## config.mk

```make
export PLATFORM = ihp-sg13g2
export DESIGN_NAME = axi_ram_bridge_flat
export DESIGN_NICKNAME = d
export VERILOG_FILES = /design/src/rtl/axi_ram_bridge_if.sv /design/src/rtl/axi_ram_bridge.sv /design/src/flat_wrapper.sv
export SDC_FILE = /design/constraint.sdc
export NUM_CORES = 1
export LEC_CHECK = 0
export BUFFER_PORTS_ARGS = -buffer_cell sg13g2_buf_1
export CAP_MARGIN = 5
export CORE_MARGIN = 20
export CORE_UTILIZATION = 50
export DETAILED_ROUTE_END_ITERATION = 8
export HOLD_SLACK_MARGIN = 0.1
export PLACE_DENSITY = 0.82
export SKIP_CTS_REPAIR_TIMING = 1
export SYNTH_ARGS = -nofsm -noshare
export SYNTH_HDL_FRONTEND = slang
export SYNTH_SLANG_ARGS = --single-unit
```

## constraint.sdc

```tcl
create_clock -name clk -period 1.5 [get_ports clk]
set_clock_uncertainty 0.05 [all_clocks]
set_input_delay 0.075 -clock clk [delete_from_list [all_inputs] [get_ports clk]]
set_output_delay 0.075 -clock clk [all_outputs]
set_load 0.02 [all_outputs]
```

## src/rtl/axi_ram_bridge_if.sv

```systemverilog
// AXI4-Lite bus bundle between a master and the RAM bridge slave.
// No parameters; every AXI4-Lite signal is a fixed width.
interface axi_ram_bridge_if;
    logic [31:0] axi_araddr;
    logic        axi_arvalid;
    logic        axi_arready;
    logic [2:0]  axi_arprot;
    logic [31:0] axi_rdata;
    logic [1:0]  axi_rresp;
    logic        axi_rvalid;
    logic        axi_rready;
    logic [31:0] axi_awaddr;
    logic        axi_awvalid;
    logic        axi_awready;
    logic [2:0]  axi_awprot;
    logic [31:0] axi_wdata;
    logic [3:0]  axi_wstrb;
    logic        axi_wvalid;
    logic        axi_wready;
    logic [1:0]  axi_bresp;
    logic        axi_bvalid;
    logic        axi_bready;

    modport slave (
        input  axi_araddr, axi_arvalid, axi_arprot, axi_rready,
        input  axi_awaddr, axi_awvalid, axi_awprot,
        input  axi_wdata, axi_wstrb, axi_wvalid, axi_bready,
        output axi_arready, axi_rdata, axi_rresp, axi_rvalid,
        output axi_awready, axi_wready, axi_bresp, axi_bvalid
    );

    modport master (
        output axi_araddr, axi_arvalid, axi_arprot, axi_rready,
        output axi_awaddr, axi_awvalid, axi_awprot,
        output axi_wdata, axi_wstrb, axi_wvalid, axi_bready,
        input  axi_arready, axi_rdata, axi_rresp, axi_rvalid,
        input  axi_awready, axi_wready, axi_bresp, axi_bvalid
    );
endinterface

```

## src/rtl/axi_ram_bridge.sv

```systemverilog
// AXI4-Lite slave onto a single-port BRAM, one transaction at a time.
// Optional macro AXI_RAM_BRIDGE_ALIGN_CHECK_EN: reject misaligned accesses with SLVERR.
module axi_ram_bridge #(
    parameter int ADDR_BITS = 16
) (
    input  logic                 clk,
    input  logic                 rstn,
    axi_ram_bridge_if.slave      axi,
    output logic [ADDR_BITS-3:0] ram_addr,
    output logic                 ram_en,
    output logic [3:0]           ram_we,
    output logic [31:0]          ram_wdata,
    input  logic [31:0]          ram_rdata
);

    typedef enum logic [2:0] {
        IDLE     = 3'd0,
        RD_ISSUE = 3'd1,
        RD_WAIT  = 3'd2,
        RD_RESP  = 3'd3,
        WR_ISSUE = 3'd4,
        WR_RESP  = 3'd5
    } state_t;

    state_t      state_q, state_d;
    logic        aw_lat_q, aw_lat_d;
    logic        w_lat_q, w_lat_d;
    logic [31:0] addr_q, addr_d;
    logic [31:0] wdata_q, wdata_d;
    logic [3:0]  wstrb_q, wstrb_d;
    logic [31:0] rdata_q, rdata_d;
    logic [1:0]  rresp_q, rresp_d;
    logic [1:0]  bresp_q, bresp_d;

    logic        arready_c, awready_c, wready_c, ar_hs;
    logic        ram_en_c;
    logic [3:0]  ram_we_c;
    logic [ADDR_BITS-3:0] ram_addr_c;
    logic [31:0] ram_wdata_c;
    logic [1:0]  resp_c;
    logic        acc_ok;
    logic        unused_ok;

    // Reads and writes share addr_q: a read is only accepted with no AW/W latched.
    always_comb begin
        resp_c = 2'b00;
        if (|addr_q[31:ADDR_BITS]) begin
            resp_c = 2'b11;
        end
`ifdef AXI_RAM_BRIDGE_ALIGN_CHECK_EN
        else if (addr_q[1:0] != 2'b00) begin
            resp_c = 2'b10;
        end
`endif
    end

    assign acc_ok    = (resp_c == 2'b00);
    assign unused_ok = ^{axi.axi_arprot, axi.axi_awprot, addr_q[1:0]};

    always_comb begin
        state_d     = state_q;
        aw_lat_d    = aw_lat_q;
        w_lat_d     = w_lat_q;
        addr_d      = addr_q;
        wdata_d     = wdata_q;
        wstrb_d     = wstrb_q;
        rdata_d     = rdata_q;
        rresp_d     = rresp_q;
        bresp_d     = bresp_q;
        arready_c   = 1'b0;
        awready_c   = 1'b0;
        wready_c    = 1'b0;
        ar_hs       = 1'b0;
        ram_en_c    = 1'b0;
        ram_we_c    = 4'b0000;
        ram_addr_c  = '0;
        ram_wdata_c = '0;

        case (state_q)
            IDLE: begin
                arready_c = rstn && !aw_lat_q && !w_lat_q;
                ar_hs     = axi.axi_arvalid && arready_c;
                // A read handshake in this cycle blocks AW/W acceptance so the read wins cleanly.
                awready_c = rstn && !aw_lat_q && !ar_hs;
                wready_c  = rstn && !w_lat_q && !ar_hs;
                if (ar_hs) begin
                    addr_d  = axi.axi_araddr;
                    state_d = RD_ISSUE;
                end else begin
                    if (axi.axi_awvalid && awready_c) begin
                        aw_lat_d = 1'b1;
                        addr_d   = axi.axi_awaddr;
                    end
                    if (axi.axi_wvalid && wready_c) begin
                        w_lat_d = 1'b1;
                        wdata_d = axi.axi_wdata;
                        wstrb_d = axi.axi_wstrb;
                    end
                    if (aw_lat_d && w_lat_d) begin
                        state_d = WR_ISSUE;
                    end
                end
            end
            RD_ISSUE: begin
                ram_en_c   = acc_ok;
                ram_addr_c = addr_q[ADDR_BITS-1:2];
                rresp_d    = resp_c;
                state_d    = RD_WAIT;
            end
            RD_WAIT: begin
                rdata_d = acc_ok ? ram_rdata : 32'h0;
                state_d = RD_RESP;
            end
            RD_RESP: begin
                if (axi.axi_rready) begin
                    state_d = IDLE;
                end
            end
            WR_ISSUE: begin
                ram_en_c    = acc_ok;
                ram_we_c    = acc_ok ? wstrb_q : 4'b0000;
                ram_addr_c  = addr_q[ADDR_BITS-1:2];
                ram_wdata_c = wdata_q;
                bresp_d     = resp_c;
                aw_lat_d    = 1'b0;
                w_lat_d     = 1'b0;
                state_d     = WR_RESP;
            end
            WR_RESP: begin
                if (axi.axi_bready) begin
                    state_d = IDLE;
                end
            end
            default: state_d = IDLE;
        endcase
    end

    always_ff @(posedge clk) begin
        if (!rstn) begin
            state_q  <= IDLE;
            aw_lat_q <= 1'b0;
            w_lat_q  <= 1'b0;
            addr_q   <= '0;
            wdata_q  <= '0;
            wstrb_q  <= '0;
            rdata_q  <= '0;
            rresp_q  <= '0;
            bresp_q  <= '0;
        end else begin
            state_q  <= state_d;
            aw_lat_q <= aw_lat_d;
            w_lat_q  <= w_lat_d;
            addr_q   <= addr_d;
            wdata_q  <= wdata_d;
            wstrb_q  <= wstrb_d;
            rdata_q  <= rdata_d;
            rresp_q  <= rresp_d;
            bresp_q  <= bresp_d;
        end
    end

    // Reset is synchronous, so an issue state can still be live while rstn is low; gate the strobes.
    assign ram_en    = rstn && ram_en_c;
    assign ram_we    = rstn ? ram_we_c : 4'b0000;
    assign ram_addr  = ram_addr_c;
    assign ram_wdata = ram_wdata_c;

    assign axi.axi_arready = arready_c;
    assign axi.axi_awready = awready_c;
    assign axi.axi_wready  = wready_c;
    assign axi.axi_rvalid  = (state_q == RD_RESP);
    assign axi.axi_bvalid  = (state_q == WR_RESP);
    assign axi.axi_rdata   = rdata_q;
    assign axi.axi_rresp   = rresp_q;
    assign axi.axi_bresp   = bresp_q;

endmodule

```

## src/flat_wrapper.sv

```systemverilog
// flat-port wrapper written by rule: the top's interface ports become plain ports
module axi_ram_bridge_flat 
#(
    parameter int ADDR_BITS = 16
)
  (clk, rstn, ram_addr, ram_en, ram_we, ram_wdata, ram_rdata, axi_axi_araddr, axi_axi_arvalid, axi_axi_arprot, axi_axi_rready, axi_axi_awaddr, axi_axi_awvalid, axi_axi_awprot, axi_axi_wdata, axi_axi_wstrb, axi_axi_wvalid, axi_axi_bready, axi_axi_arready, axi_axi_rdata, axi_axi_rresp, axi_axi_rvalid, axi_axi_awready, axi_axi_wready, axi_axi_bresp, axi_axi_bvalid);
  axi_ram_bridge_if axi_i ();
  input  logic clk;
  input  logic rstn;
  output logic [ADDR_BITS-3:0] ram_addr;
  output logic ram_en;
  output logic [3:0] ram_we;
  output logic [31:0] ram_wdata;
  input  logic [31:0] ram_rdata;
  input wire logic [$bits(axi_i.axi_araddr)-1:0] axi_axi_araddr;
  input wire logic [$bits(axi_i.axi_arvalid)-1:0] axi_axi_arvalid;
  input wire logic [$bits(axi_i.axi_arprot)-1:0] axi_axi_arprot;
  input wire logic [$bits(axi_i.axi_rready)-1:0] axi_axi_rready;
  input wire logic [$bits(axi_i.axi_awaddr)-1:0] axi_axi_awaddr;
  input wire logic [$bits(axi_i.axi_awvalid)-1:0] axi_axi_awvalid;
  input wire logic [$bits(axi_i.axi_awprot)-1:0] axi_axi_awprot;
  input wire logic [$bits(axi_i.axi_wdata)-1:0] axi_axi_wdata;
  input wire logic [$bits(axi_i.axi_wstrb)-1:0] axi_axi_wstrb;
  input wire logic [$bits(axi_i.axi_wvalid)-1:0] axi_axi_wvalid;
  input wire logic [$bits(axi_i.axi_bready)-1:0] axi_axi_bready;
  output wire logic [$bits(axi_i.axi_arready)-1:0] axi_axi_arready;
  output wire logic [$bits(axi_i.axi_rdata)-1:0] axi_axi_rdata;
  output wire logic [$bits(axi_i.axi_rresp)-1:0] axi_axi_rresp;
  output wire logic [$bits(axi_i.axi_rvalid)-1:0] axi_axi_rvalid;
  output wire logic [$bits(axi_i.axi_awready)-1:0] axi_axi_awready;
  output wire logic [$bits(axi_i.axi_wready)-1:0] axi_axi_wready;
  output wire logic [$bits(axi_i.axi_bresp)-1:0] axi_axi_bresp;
  output wire logic [$bits(axi_i.axi_bvalid)-1:0] axi_axi_bvalid;
  assign axi_i.axi_araddr = axi_axi_araddr;
  assign axi_i.axi_arvalid = axi_axi_arvalid;
  assign axi_i.axi_arprot = axi_axi_arprot;
  assign axi_i.axi_rready = axi_axi_rready;
  assign axi_i.axi_awaddr = axi_axi_awaddr;
  assign axi_i.axi_awvalid = axi_axi_awvalid;
  assign axi_i.axi_awprot = axi_axi_awprot;
  assign axi_i.axi_wdata = axi_axi_wdata;
  assign axi_i.axi_wstrb = axi_axi_wstrb;
  assign axi_i.axi_wvalid = axi_axi_wvalid;
  assign axi_i.axi_bready = axi_axi_bready;
  assign axi_axi_arready = axi_i.axi_arready;
  assign axi_axi_rdata = axi_i.axi_rdata;
  assign axi_axi_rresp = axi_i.axi_rresp;
  assign axi_axi_rvalid = axi_i.axi_rvalid;
  assign axi_axi_awready = axi_i.axi_awready;
  assign axi_axi_wready = axi_i.axi_wready;
  assign axi_axi_bresp = axi_i.axi_bresp;
  assign axi_axi_bvalid = axi_i.axi_bvalid;
  axi_ram_bridge #(.ADDR_BITS(ADDR_BITS)) u_core (.clk(clk), .rstn(rstn), .axi(axi_i), .ram_addr(ram_addr), .ram_en(ram_en), .ram_we(ram_we), .ram_wdata(ram_wdata), .ram_rdata(ram_rdata));
endmodule
```

== Word level (Yosys, flattened, before mapping) ==
Cells that the tools add are included.

* Output and inout bits: 92
* Logic and storage cells: 70
* Input bits: 145
* Register bits after elaboration: 109

* Bitwise gates (word level): 1
* Eq/ne operators: 9
* Muxes and demuxes: 28
* Reduce and logical (&&, ||, !) cells: 23

{| class="wikitable"
|+ Operators by type and width
! operator !! count
|-
| 32-bit two-way mux || 4
|-
| 3-bit one-hot mux with 6 select lines || 1
|-
| 16-bit OR reduction || 1
|-
| 14-bit two-way mux || 1
|-
| 1-bit two-way mux || 12
|-
| 3-bit two-way mux || 4
|-
| 4-bit two-way mux || 3
|-
| 1-bit logical AND || 10
|-
| 3-bit by 2-bit == test with 1-bit output, second input constant || 2
|-
| 3-bit == test, second input constant || 2
|-
| 2-bit != test, second input constant || 3
|-
| 3-bit AND reduction || 2
|-
| 1-bit one-hot mux with 2 select lines || 2
|-
| 2-bit AND reduction || 2
|-
| 2-bit nonzero test || 2
|-
| 3-bit by 1-bit == test with 1-bit output, second input constant || 1
|-
| 1-bit zero test || 3
|-
| 3-bit zero test || 1
|-
| 3-bit by 1-bit != test with 1-bit output, second input constant || 1
|-
| 2-bit zero test || 1
|-
| 2-bit two-way mux || 1
|-
| 2-bit OR reduction || 1
|-
| 1-bit inverter || 1
|}

== Logic depth before layout (Yosys ltp) ==
Gate-level depths: netlist (run 1).

* Word-level depth: 14
* Depth in mapped cells: 8
* Gate-level depth less buffers: 4

== Least setup slack after synthesis (run 1) ==
No wires, ideal clock.

* Path type: register -> register
* From: register u_core.addr_q[26]
* To: register u_core.rdata_q[10] (netlist: u_core.axi.axi_rdata[10])
* Path slack: 0.390 ns
* Clock period less this slack: 1.110 ns
* Library setup time: 0.116 ns
* Cell stages (with the launch flop): 7
* Data arrival time: 0.944 ns
* Data required time: 1.334 ns
* Buffers on the path: 2
* Cell sequence: dfrbpq_1 > nor4_2 > and4_2 > and4_1 > buf_8 > buf_16 > a21o_1

* Longest elaborated chain between the ends: 4

{| class="wikitable"
|+ Ends and longest elaborated chain
! item !! RTL line !! source
|-
| from (decl) || axi_ram_bridge.sv:28 || <nowiki>logic [31:0] addr_q, addr_d;</nowiki>
|-
| from (signal assigned) || axi_ram_bridge.sv:153 || <nowiki>addr_q <= addr_d;</nowiki>
|-
| 16-bit OR reduction || axi_ram_bridge.sv:47 || <nowiki>if (|addr_q[31:ADDR_BITS]) begin</nowiki>
|-
| 2-bit two-way mux || axi_ram_bridge.sv:47 ||
|-
| 2-bit zero test || axi_ram_bridge.sv:57 || <nowiki>assign acc_ok = (resp_c == 2'b00);</nowiki>
|-
| 32-bit two-way mux || axi_ram_bridge.sv:111 || <nowiki>rdata_d = acc_ok ? ram_rdata : 32'h0;</nowiki>
|-
| to (signal assigned) || axi_ram_bridge.sv:156 || <nowiki>rdata_q <= rdata_d;</nowiki>
|-
| to (decl) || axi_ram_bridge.sv:31 || <nowiki>logic [31:0] rdata_q, rdata_d;</nowiki>
|}

No other way between the ends.
A chain may end at the register's enable or synchronous reset.

== Worst setup path in the final report (run 1) ==
* From: register u_core.state_q[0]
* To: output ram_wdata[19]

* Longest elaborated chain between the ends: 2

{| class="wikitable"
|+ Ends and longest elaborated chain
! item !! RTL line !! source
|-
| from (decl) || axi_ram_bridge.sv:25 || <nowiki>state_t state_q, state_d;</nowiki>
|-
| from (signal assigned) || axi_ram_bridge.sv:150 || <nowiki>state_q <= state_d;</nowiki>
|-
| 3-bit == test || axi_ram_bridge.sv:79 || <nowiki>case (state_q)</nowiki>
|-
| 32-bit two-way mux || axi_ram_bridge.sv:79 ||
|-
| to (decl) || flat_wrapper.sv:13 || <nowiki>output logic [31:0] ram_wdata;</nowiki>
|}

No other way between the ends.

==> impl_metrics.ini, run 1 <==
[timing]
whs_ps = 115.3
hold_viol = 0
slew_headroom = 0.8910
min_period_ps = 1397
worst_pin_slew_ps = 273.2
fmax_ghz = 0.7160
tns_ps = 0
drv_fanout = 1
slew_viol_final = 0
setup_viol = 0
period_share = 0.9311

[cells_and_area]
drive_gt1_frac = 0.03520
syn2layout_area_growth_pct = 52.89
fin_area_sq_mm = 0.01515
fin_nets = 1248
diodes = 0
n_fill_cell = 719

[logic_synthesis]
syn-instance-count = 596
yosys_register_bits = 105
synth.distinct_cells = 28
yosysSeqAreaShare = 0.5192
avgSynthCellArea_sq_um = 16.62
yosys_warnings = 1
syn_area_sq_mm = 0.009907

[die]
core_area_sq_mm = 0.01907
initial_core_util = 0.5194
die_y_um = 180.8
rows = 36
io_pins = 237
die_w_um = 180.8
tapCellCount = 0
die_area_sq_mm = 0.03267

[critical_path]
r2r-end = u_core.axi.axi_rdata[13]
ff2ff_path_depth = 5
arrival_ps = 1270
crit_path_start_kind = register
worstPathMaxFanout = 8
cp.required_ps = 1370
setup.worst_path.class = reg2out
reg2reg_slack_ps = 120
critPathCaptureType = primary output
reg2reg_from = u_core.addr_q[26]

[global_route]
grt_overflow = 0
grt_pass1_vias = 4964
grt_max_degree = 17
antenna_found_initial = 0
grt_use_total = 0.09109
grt_pass1_wl_um = 33720

[power]
power.leakage_nw = 377.8
max-vdd-ir-drop_v = 0.01970
powerDensity_mw_per_mm2 = 561.2

[drt]
routedWlPerCell_um = 25.52
drt_iter0_drc = 553
vias_per_cell = 5.410
final_antenna_net_count = 0
wl_metal2_um = 15440
wl_metal4_um = 1900
drt_wl_total_um = 28280
num_vias = 5994
dr.pass1.iters = 5
drc = 0
dr_wl_metal3_um = 10930

[clocking]
cts_tree = built
cts-buffers-inserted = 17
clock-sinks = 105
clk_pin_slew_ps = 30
cts_max_path_buffers = 2
htreeDepth = 4
clock_latency_ps = 290
cts_root_buf = buf_8

[run_status]
violations = fanout limit
status = finished with violations

[hold_path]
holdPathEnd = u_core.addr_q[5]
min_from = rstn
hp-class = in2reg
hold-path-cell-count = 4

[placed_design]
place.gp.congestion = 0.6099
portBuffers = 226
dpl_cell_area_sq_mm = 0.01212
dp_hpwl_um = 18800

[job]
max_cap_viol_count = 0
==> placed cells by master, fill, tap and decap left out, types with 12 or more instances in the layout <==
cell / count
buf_1: 289
dlygate4sd3_1: 135
dfrbpq_1: 105
tiehi: 105
and2_1: 80
nand2_1: 74
o21ai_1: 70
a21oi_1: 69
inv_1: 41
a21o_1: 35
nand3b_1: 30
buf_16: 16
buf_2: 13
nor2_1: 12
==> critical path, stage by stage (launching register included) <==
cell and delay (ps):
dfrbpq_1 210, nor2_1 90, and2_1 140, buf_2 140, buf_2 130, and2_1 110, buf_1 150
==> synth_stat cells <==
library cell,instances,area [sq um]
inv_2,1,7.258
and4_2,1,16.33
o21ai_1,70,635.0
nand3_1,2,18.14
and2_1,80,725.8
inv_1,34,185.1
buf_8,10,235.9
nand3b_1,30,381.0
nor2_1,13,94.35
dfrbpq_1,105,5144
buf_4,9,130.6
nor2b_1,4,36.29
tiehi,1,7.258
buf_2,10,90.72
xnor2_1,1,14.52
or4_1,1,14.52
nor3_1,3,27.22
nand2b_1,4,36.29
and4_1,2,29.03
a22oi_1,1,10.85
or2_1,2,18.14
nor4_2,4,87.09
nand2_1,75,544.3
a21oi_1,69,626.0
buf_1,22,159.7
and3_1,4,50.80
a21o_1,35,444.5
buf_16,3,136.1
==> layer usage <==
metal   vias to the layer above  track usage  share of wire
Metal1                     2963            -              -
Metal2                     2767       0.2398           0.55
Metal3                      262       0.1361           0.39
Metal4                        2    0.0008203          0.067
Metal5                        -            0        0.00035
==> state kept, by name, summed over array words and instances, names as in the netlist, 3 cells and up <==
signal,cells
u_core.wstrb_q,4
u_core.state_q,3
u_core.wdata_q,32
u_core.addr_q,30
u_core.axi.axi_rdata,32
==> area by class of cell <==
cell class / count / area (sq um) / area share
multi-input combinational: 401 / 3818 / 0.2520
sequential: 105 / 5144 / 0.3396
timing repair buffer: 438 / 4443 / 0.2934
inverter: 35 / 192.3 / 0.01270
clock inverter: 7 / 38.10 / 0.002516
tie: 105 / 762.0 / 0.05031
clock buffer: 17 / 749.3 / 0.04947
==> where the power goes <==
group,total (mW),internal [mW],switching [mW]
Combinational,1.62,0.780,0.844
Clock,2.42,1.61,0.808
Sequential,4.46,4.31,0.148
==> how the worst max path moves through the flow <==
stage | from | endpoint | slack [ps] | cells past startpoint
2_1_floorplan | u_core.addr_q[26] | u_core.axi.axi_rdata[10] | 390 | 6
6_report | u_core.state_q[0] | ram_wdata[19] | 100 | 6
3_3_place_gp | u_core.addr_q[31] | u_core.axi.axi_rdata[16] | 150 | 5
5_1_grt | u_core.state_q[0] | ram_wdata[19] | -20 | 6
4_1_cts | u_core.state_q[2] | ram_addr[0] | -80 | 6
3_5_place_dp | u_core.addr_q[16] | u_core.axi.axi_rdata[14] | 150 | 5
==> cells by family after synthesis <==
logic type             synth area share
AND/OR/NAND/NOR                  0.2099
AO/OA/AOI/OAI                    0.1733
flip-flops                       0.5192
buffers and inverters           0.09542
XOR/XNOR                       0.001465
other                         0.0007326
==> metrics by stage <==
| stage | total power [mW] | cells | worst slack, ps | util |
|---|---|---|---|---|
| 6_report | 8.500 | 1108 | 103.3 | 0.7941 |
| 3_3_place_gp | 5.777 | 948 | 153.0 | 0.6357 |
| 4_1_cts | 8.232 | 972 | -83.54 | 0.6769 |
| 5_1_grt | 8.799 | 1108 | -16.61 | 0.7941 |
| 3_5_place_dp | 5.808 | 948 | 152.6 | 0.6357 |
| 2_1_floorplan | 5.448 | 700 | 389.9 | - |
No activity file was read; power rests on OpenSTA's default activity.
==> inputs of run 2 (changes only) <==
--- a/config.mk
+++ b/config.mk
@@ -7,11 +7,14 @@
 export LEC_CHECK = 0
 export BUFFER_PORTS_ARGS = -buffer_cell sg13g2_buf_1
 export CAP_MARGIN = 5
+export CELL_PAD_IN_SITES_DETAIL_PLACEMENT = 1
+export CELL_PAD_IN_SITES_GLOBAL_PLACEMENT = 1
 export CORE_MARGIN = 20
-export CORE_UTILIZATION = 50
+export CORE_UTILIZATION = 39
 export DETAILED_ROUTE_END_ITERATION = 8
+export GPL_TIMING_DRIVEN = 0
 export HOLD_SLACK_MARGIN = 0.1
-export PLACE_DENSITY = 0.82
+export PLACE_DENSITY_LB_ADDON = 0.1
 export SKIP_CTS_REPAIR_TIMING = 1
 export SYNTH_ARGS = -nofsm -noshare
 export SYNTH_HDL_FRONTEND = slang
==> impl_metrics.ini, run 2 (synthesis results as in run 1) <==
[global_route]
grtUsagemetal2 = 0.2394
grt_max_degree = 17
grt_busiest_layer = Metal2
grt_pass1_vias = 5423
grt_pass1_wl_um = 39700
use_metal4 = 0
grt_use_metal3 = 0.1311
grt_use_total = 0.08954
grt_overflow = 0
antenna_found_initial = 0

[critical_path]
setup.worst_path.class = reg2out
crit_end = ram_addr[0]
r2r-end = u_core.addr_q[5]
ff2ff_path_depth = 9
crit_start = u_core.state_q[2]
reg2reg_from = u_core.w_lat_q
critPathCaptureType = primary output
reg2reg_slack_ps = 90
crit_path_start_kind = register
cp.required_ps = 1370
worstPathMaxFanout = 8
arrival_ps = 1360

[timing]
slew_viol_final = 0
min_period_ps = 1485
setup_viol = 0
drv_fanout = 1
hold_viol = 0
worst_pin_slew_ps = 212.1
slew_headroom = 0.9154
period_share = 0.9902
fmax_ghz = 0.6733

[cells_and_area]
drive_gt1_frac = 0.1011
fin_nets = 1268
diodes = 0
fin_area_sq_mm = 0.01590
syn2layout_area_growth_pct = 60.49
final_cell_mix = 242 x buf_1, 133 x dlygate4sd3_1, 105 x tiehi, 104 x dfrbpq_1, 78 x and2_1
mostFrequentLayoutCell = buf_1

[drt]
routedWlPerCell_um = 29.84
dr.pass1.iters = 4
drt_iter0_drc = 339
drc = 0
num_vias = 5982
wl_metal2_um = 19420
dr_wl_metal3_um = 12960
vias_per_cell = 5.303
wl_metal4_um = 1282
final_antenna_net_count = 0
drt_wl_total_um = 33660

[die]
core_area_sq_mm = 0.02462
rows = 41
die_w_um = 199.4
die_area_sq_mm = 0.03975
io_pins = 237
tapCellCount = 0
initial_core_util = 0.4023
die_y_um = 199.4

[clocking]
cts_root_buf = buf_8
clock-sinks = 105
clk_pin_slew_ps = 30
cts_max_path_buffers = 2
cts-buffers-inserted = 17
cts_tree = built
htreeDepth = 4
clock_latency_ps = 300

[run_status]
violations = fanout limit
status = finished with violations

[job]
max_cap_viol_count = 0

[power]
power.leakage_nw = 554.7
fin_total_pwr_mw = 8.864
powerDensity_mw_per_mm2 = 557.5
max-vdd-ir-drop_v = 0.01619

[placed_design]
portBuffers = 225
dp_hpwl_um = 22670
place.gp.congestion = 0.5931
dpl_cell_area_sq_mm = 0.01261

[hold_path]
hp-class = in2reg
==> run 2: cell count changes in the layout (fill, tap and decap cells not counted), moves of 3 or more <==
cell,previous run,this run
buf_1,289,242
buf_2,13,46
buf_8,2,23
buf_4,0,12
buf_16,16,19
==> run 2: how the worst min path moves through the flow <==
| stage | startpoint | endpoint | cells after the start |
|---|---|---|---|
| 6_report | rstn | u_core.wdata_q[14] | 5 |
| 5_1_grt | rstn | u_core.wdata_q[14] | 5 |
| 4_1_cts | axi_axi_wdata[22] | u_core.wdata_q[22] | 3 |
| 3_5_place_dp | axi_axi_wdata[14] | u_core.wdata_q[14] | 3 |
| 3_3_place_gp | axi_axi_wdata[5] | u_core.wdata_q[5] | 3 |
| 2_1_floorplan | axi_axi_wdata[0] | u_core.wdata_q[0] | 2 |
==> run 2: layer usage <==
metal | vias to the layer above | part of all wire
Metal1 | 3019 | -
Metal2 | 2825 | 0.58
Metal3 | 138 | 0.39
Metal4 | 0 | 0.038
Metal5 | - | 0
==> run 2: per-stage QoR <==
stage	TNS, ps	setup WS (ps)	util	hold slack (ps)	cells
2_1_floorplan	0	389.9	-	120.6	700
3_3_place_gp	0	254.5	0.4993	181.9	925
3_5_place_dp	-7535	-263.9	0.5123	185.9	969
4_1_cts	-18600	-397.8	0.5442	-140.6	993
5_1_grt	-91.15	-52.79	0.6457	153.2	1128
6_report	0	14.73	0.6457	136.2	1128
==> run 2: layout make-up <==
cell class | count | area [sq um]
timing repair buffer | 404 | 4378
clock inverter | 7 | 38.10
fill | 1633 | 8724
multi-input combinational | 401 | 3837
tie | 105 | 762.0
sequential | 105 | 5146
inverter | 35 | 192.3
clock buffer | 17 | 749.3
buffer | 54 | 796.5
==> run 2: report_power, final <==
part / internal, mW / switching (mW)
logic: 0.992 / 0.965
registers: 4.31 / 0.146
clock network: 1.61 / 0.838
==> run 2: critical path, cell delays in order (launching register included) <==
cell,delay [ps]
dfrbpq_2,200
buf_8,80
buf_4,90
xnor2_1,100
nor2_2,140
buf_1,140
and2_1,130
buf_1,170
==> inputs of run 3 (changes only) <==
--- a/config.mk
+++ b/config.mk
@@ -15,6 +15,7 @@
 export GPL_TIMING_DRIVEN = 0
 export HOLD_SLACK_MARGIN = 0.1
 export PLACE_DENSITY_LB_ADDON = 0.1
+export SETUP_SLACK_MARGIN = 0.3
 export SKIP_CTS_REPAIR_TIMING = 1
 export SYNTH_ARGS = -nofsm -noshare
 export SYNTH_HDL_FRONTEND = slang
==> impl_metrics.ini, run 3 (synthesis results as in run 1) <==
[clocking]
cts_tree = built
clock_latency_ps = 300
cts-buffers-inserted = 17
clock-sinks = 105
htreeDepth = 4
cts_root_buf = buf_8
cts_max_path_buffers = 2
clk_pin_slew_ps = 30

[drt]
vias_per_cell = 5.488
routedWlPerCell_um = 33.02
final_antenna_net_count = 0
num_vias = 6355
drt_wl_total_um = 38230
dr.pass1.iters = 4
drc = 0
drt_iter0_drc = 382

[timing]
period_share = 0.9755
setup_viol = 0
hold_viol = 0
fmax_ghz = 0.6834
slew_headroom = 0.9154
whs_ps = 150.1
min_period_ps = 1463
drv_fanout = 1
rsz0062_at_grt = true
slew_viol_final = 0
worst_pin_slew_ps = 212.1

[global_route]
antenna_found_initial = 0
grt_pass1_vias = 5423
grt_overflow = 0
grt_pass1_wl_um = 39700
grt_use_total = 0.08954
grt_max_degree = 17

[critical_path]
cp.required_ps = 1370
setup.worst_path.class = reg2out
worstPathMaxFanout = 5
crit_path_start_kind = register
arrival_ps = 1340
critPathCaptureType = primary output

[cells_and_area]
syn2layout_area_growth_pct = 79.03
mostFrequentLayoutCell = buf_1
fin_nets = 1298
drive_gt1_frac = 0.1667
n_fill_cell = 1494
stdcell_count = 1158
diodes = 0
final_cell_mix = 225 x buf_1, 133 x dlygate4sd3_1, 105 x tiehi, 101 x dfrbpq_1, 75 x and2_1

[die]
rows = 41
die_area_sq_mm = 0.03975
die_w_um = 199.4
tapCellCount = 0
initial_core_util = 0.4023
core_area_sq_mm = 0.02462
die_y_um = 199.4
io_pins = 237

[power]
max-vdd-ir-drop_v = 0.01686
power.leakage_nw = 495.0
powerDensity_mw_per_mm2 = 541.4

[placed_design]
dp_hpwl_um = 22670
place.gp.congestion = 0.5931
place_inst = 969
portBuffers = 225

[run_status]
violations = fanout limit
status = finished with violations

[job]
max_cap_viol_count = 0

[hold_path]
hp-class = in2reg
==> run 3: power breakdown <==
part | internal (mW) | total, mW | switching [mW]
combinational | 1.52 | 2.66 | 1.14
sequential | 4.32 | 4.47 | 0.159
clock | 1.61 | 2.47 | 0.854
==> run 3: worst max-delay path, stage by stage, from the launching register on <==
cell and delay [ps]:
dfrbpq_2 190, nor4_2 180, and4_2 270, nand2_2 140, nor2_1 120, buf_2 140
==> run 3: metal layers <==
metal / vias to the layer above / wire (um) / track usage
Metal1: 3072 / - / -
Metal2: 3092 / 22200 / 0.2394
Metal3: 191 / 14470 / 0.1311
Metal4: 0 / 1564 / 0
Metal5: - / 0 / 0
==> run 3: worst paths after layout <==
kind | start | to | slack (ps) | cells after the start
max | u_core.addr_q[21] | ram_we[1] | 40 | 5
max reg2reg | u_core.state_q[0] | u_core.wstrb_q[0] | 120 | 12
min | rstn | u_core.wdata_q[22] | 150 | 5
min reg2reg | u_core.addr_q[15] | u_core.addr_q[15] | 250 | 2
==> run 3: area by class of cell <==
cell class                      count  area [sq um]  share of cell area
Clock buffer                       17         749.3             0.04225
Buffer                             54          1112             0.06271
Multi-Input combinational cell    401          3939              0.2221
Inverter                           35         194.1             0.01095
Timing Repair Buffer              434          5790              0.3264
Tie cell                          105         762.0             0.04297
Sequential cell                   105          5151              0.2904
Clock inverter                      7         38.10            0.002148
==> run 3: through the flow <==
step                total power [mW]  setup slack, ps  setup TNS (ps)  area (sq um)  utilization
CTS                            8.452           -397.8          -18600         13400       0.5442
floorplan                      5.448            389.9               0         10660            -
global placement               5.853            254.5               0         12290       0.4993
detailed placement             6.004           -263.9           -7535         12610       0.5123
finish                         9.603            36.79               0         17740       0.7203
global route                   9.899           -20.90          -41.21         17740       0.7203
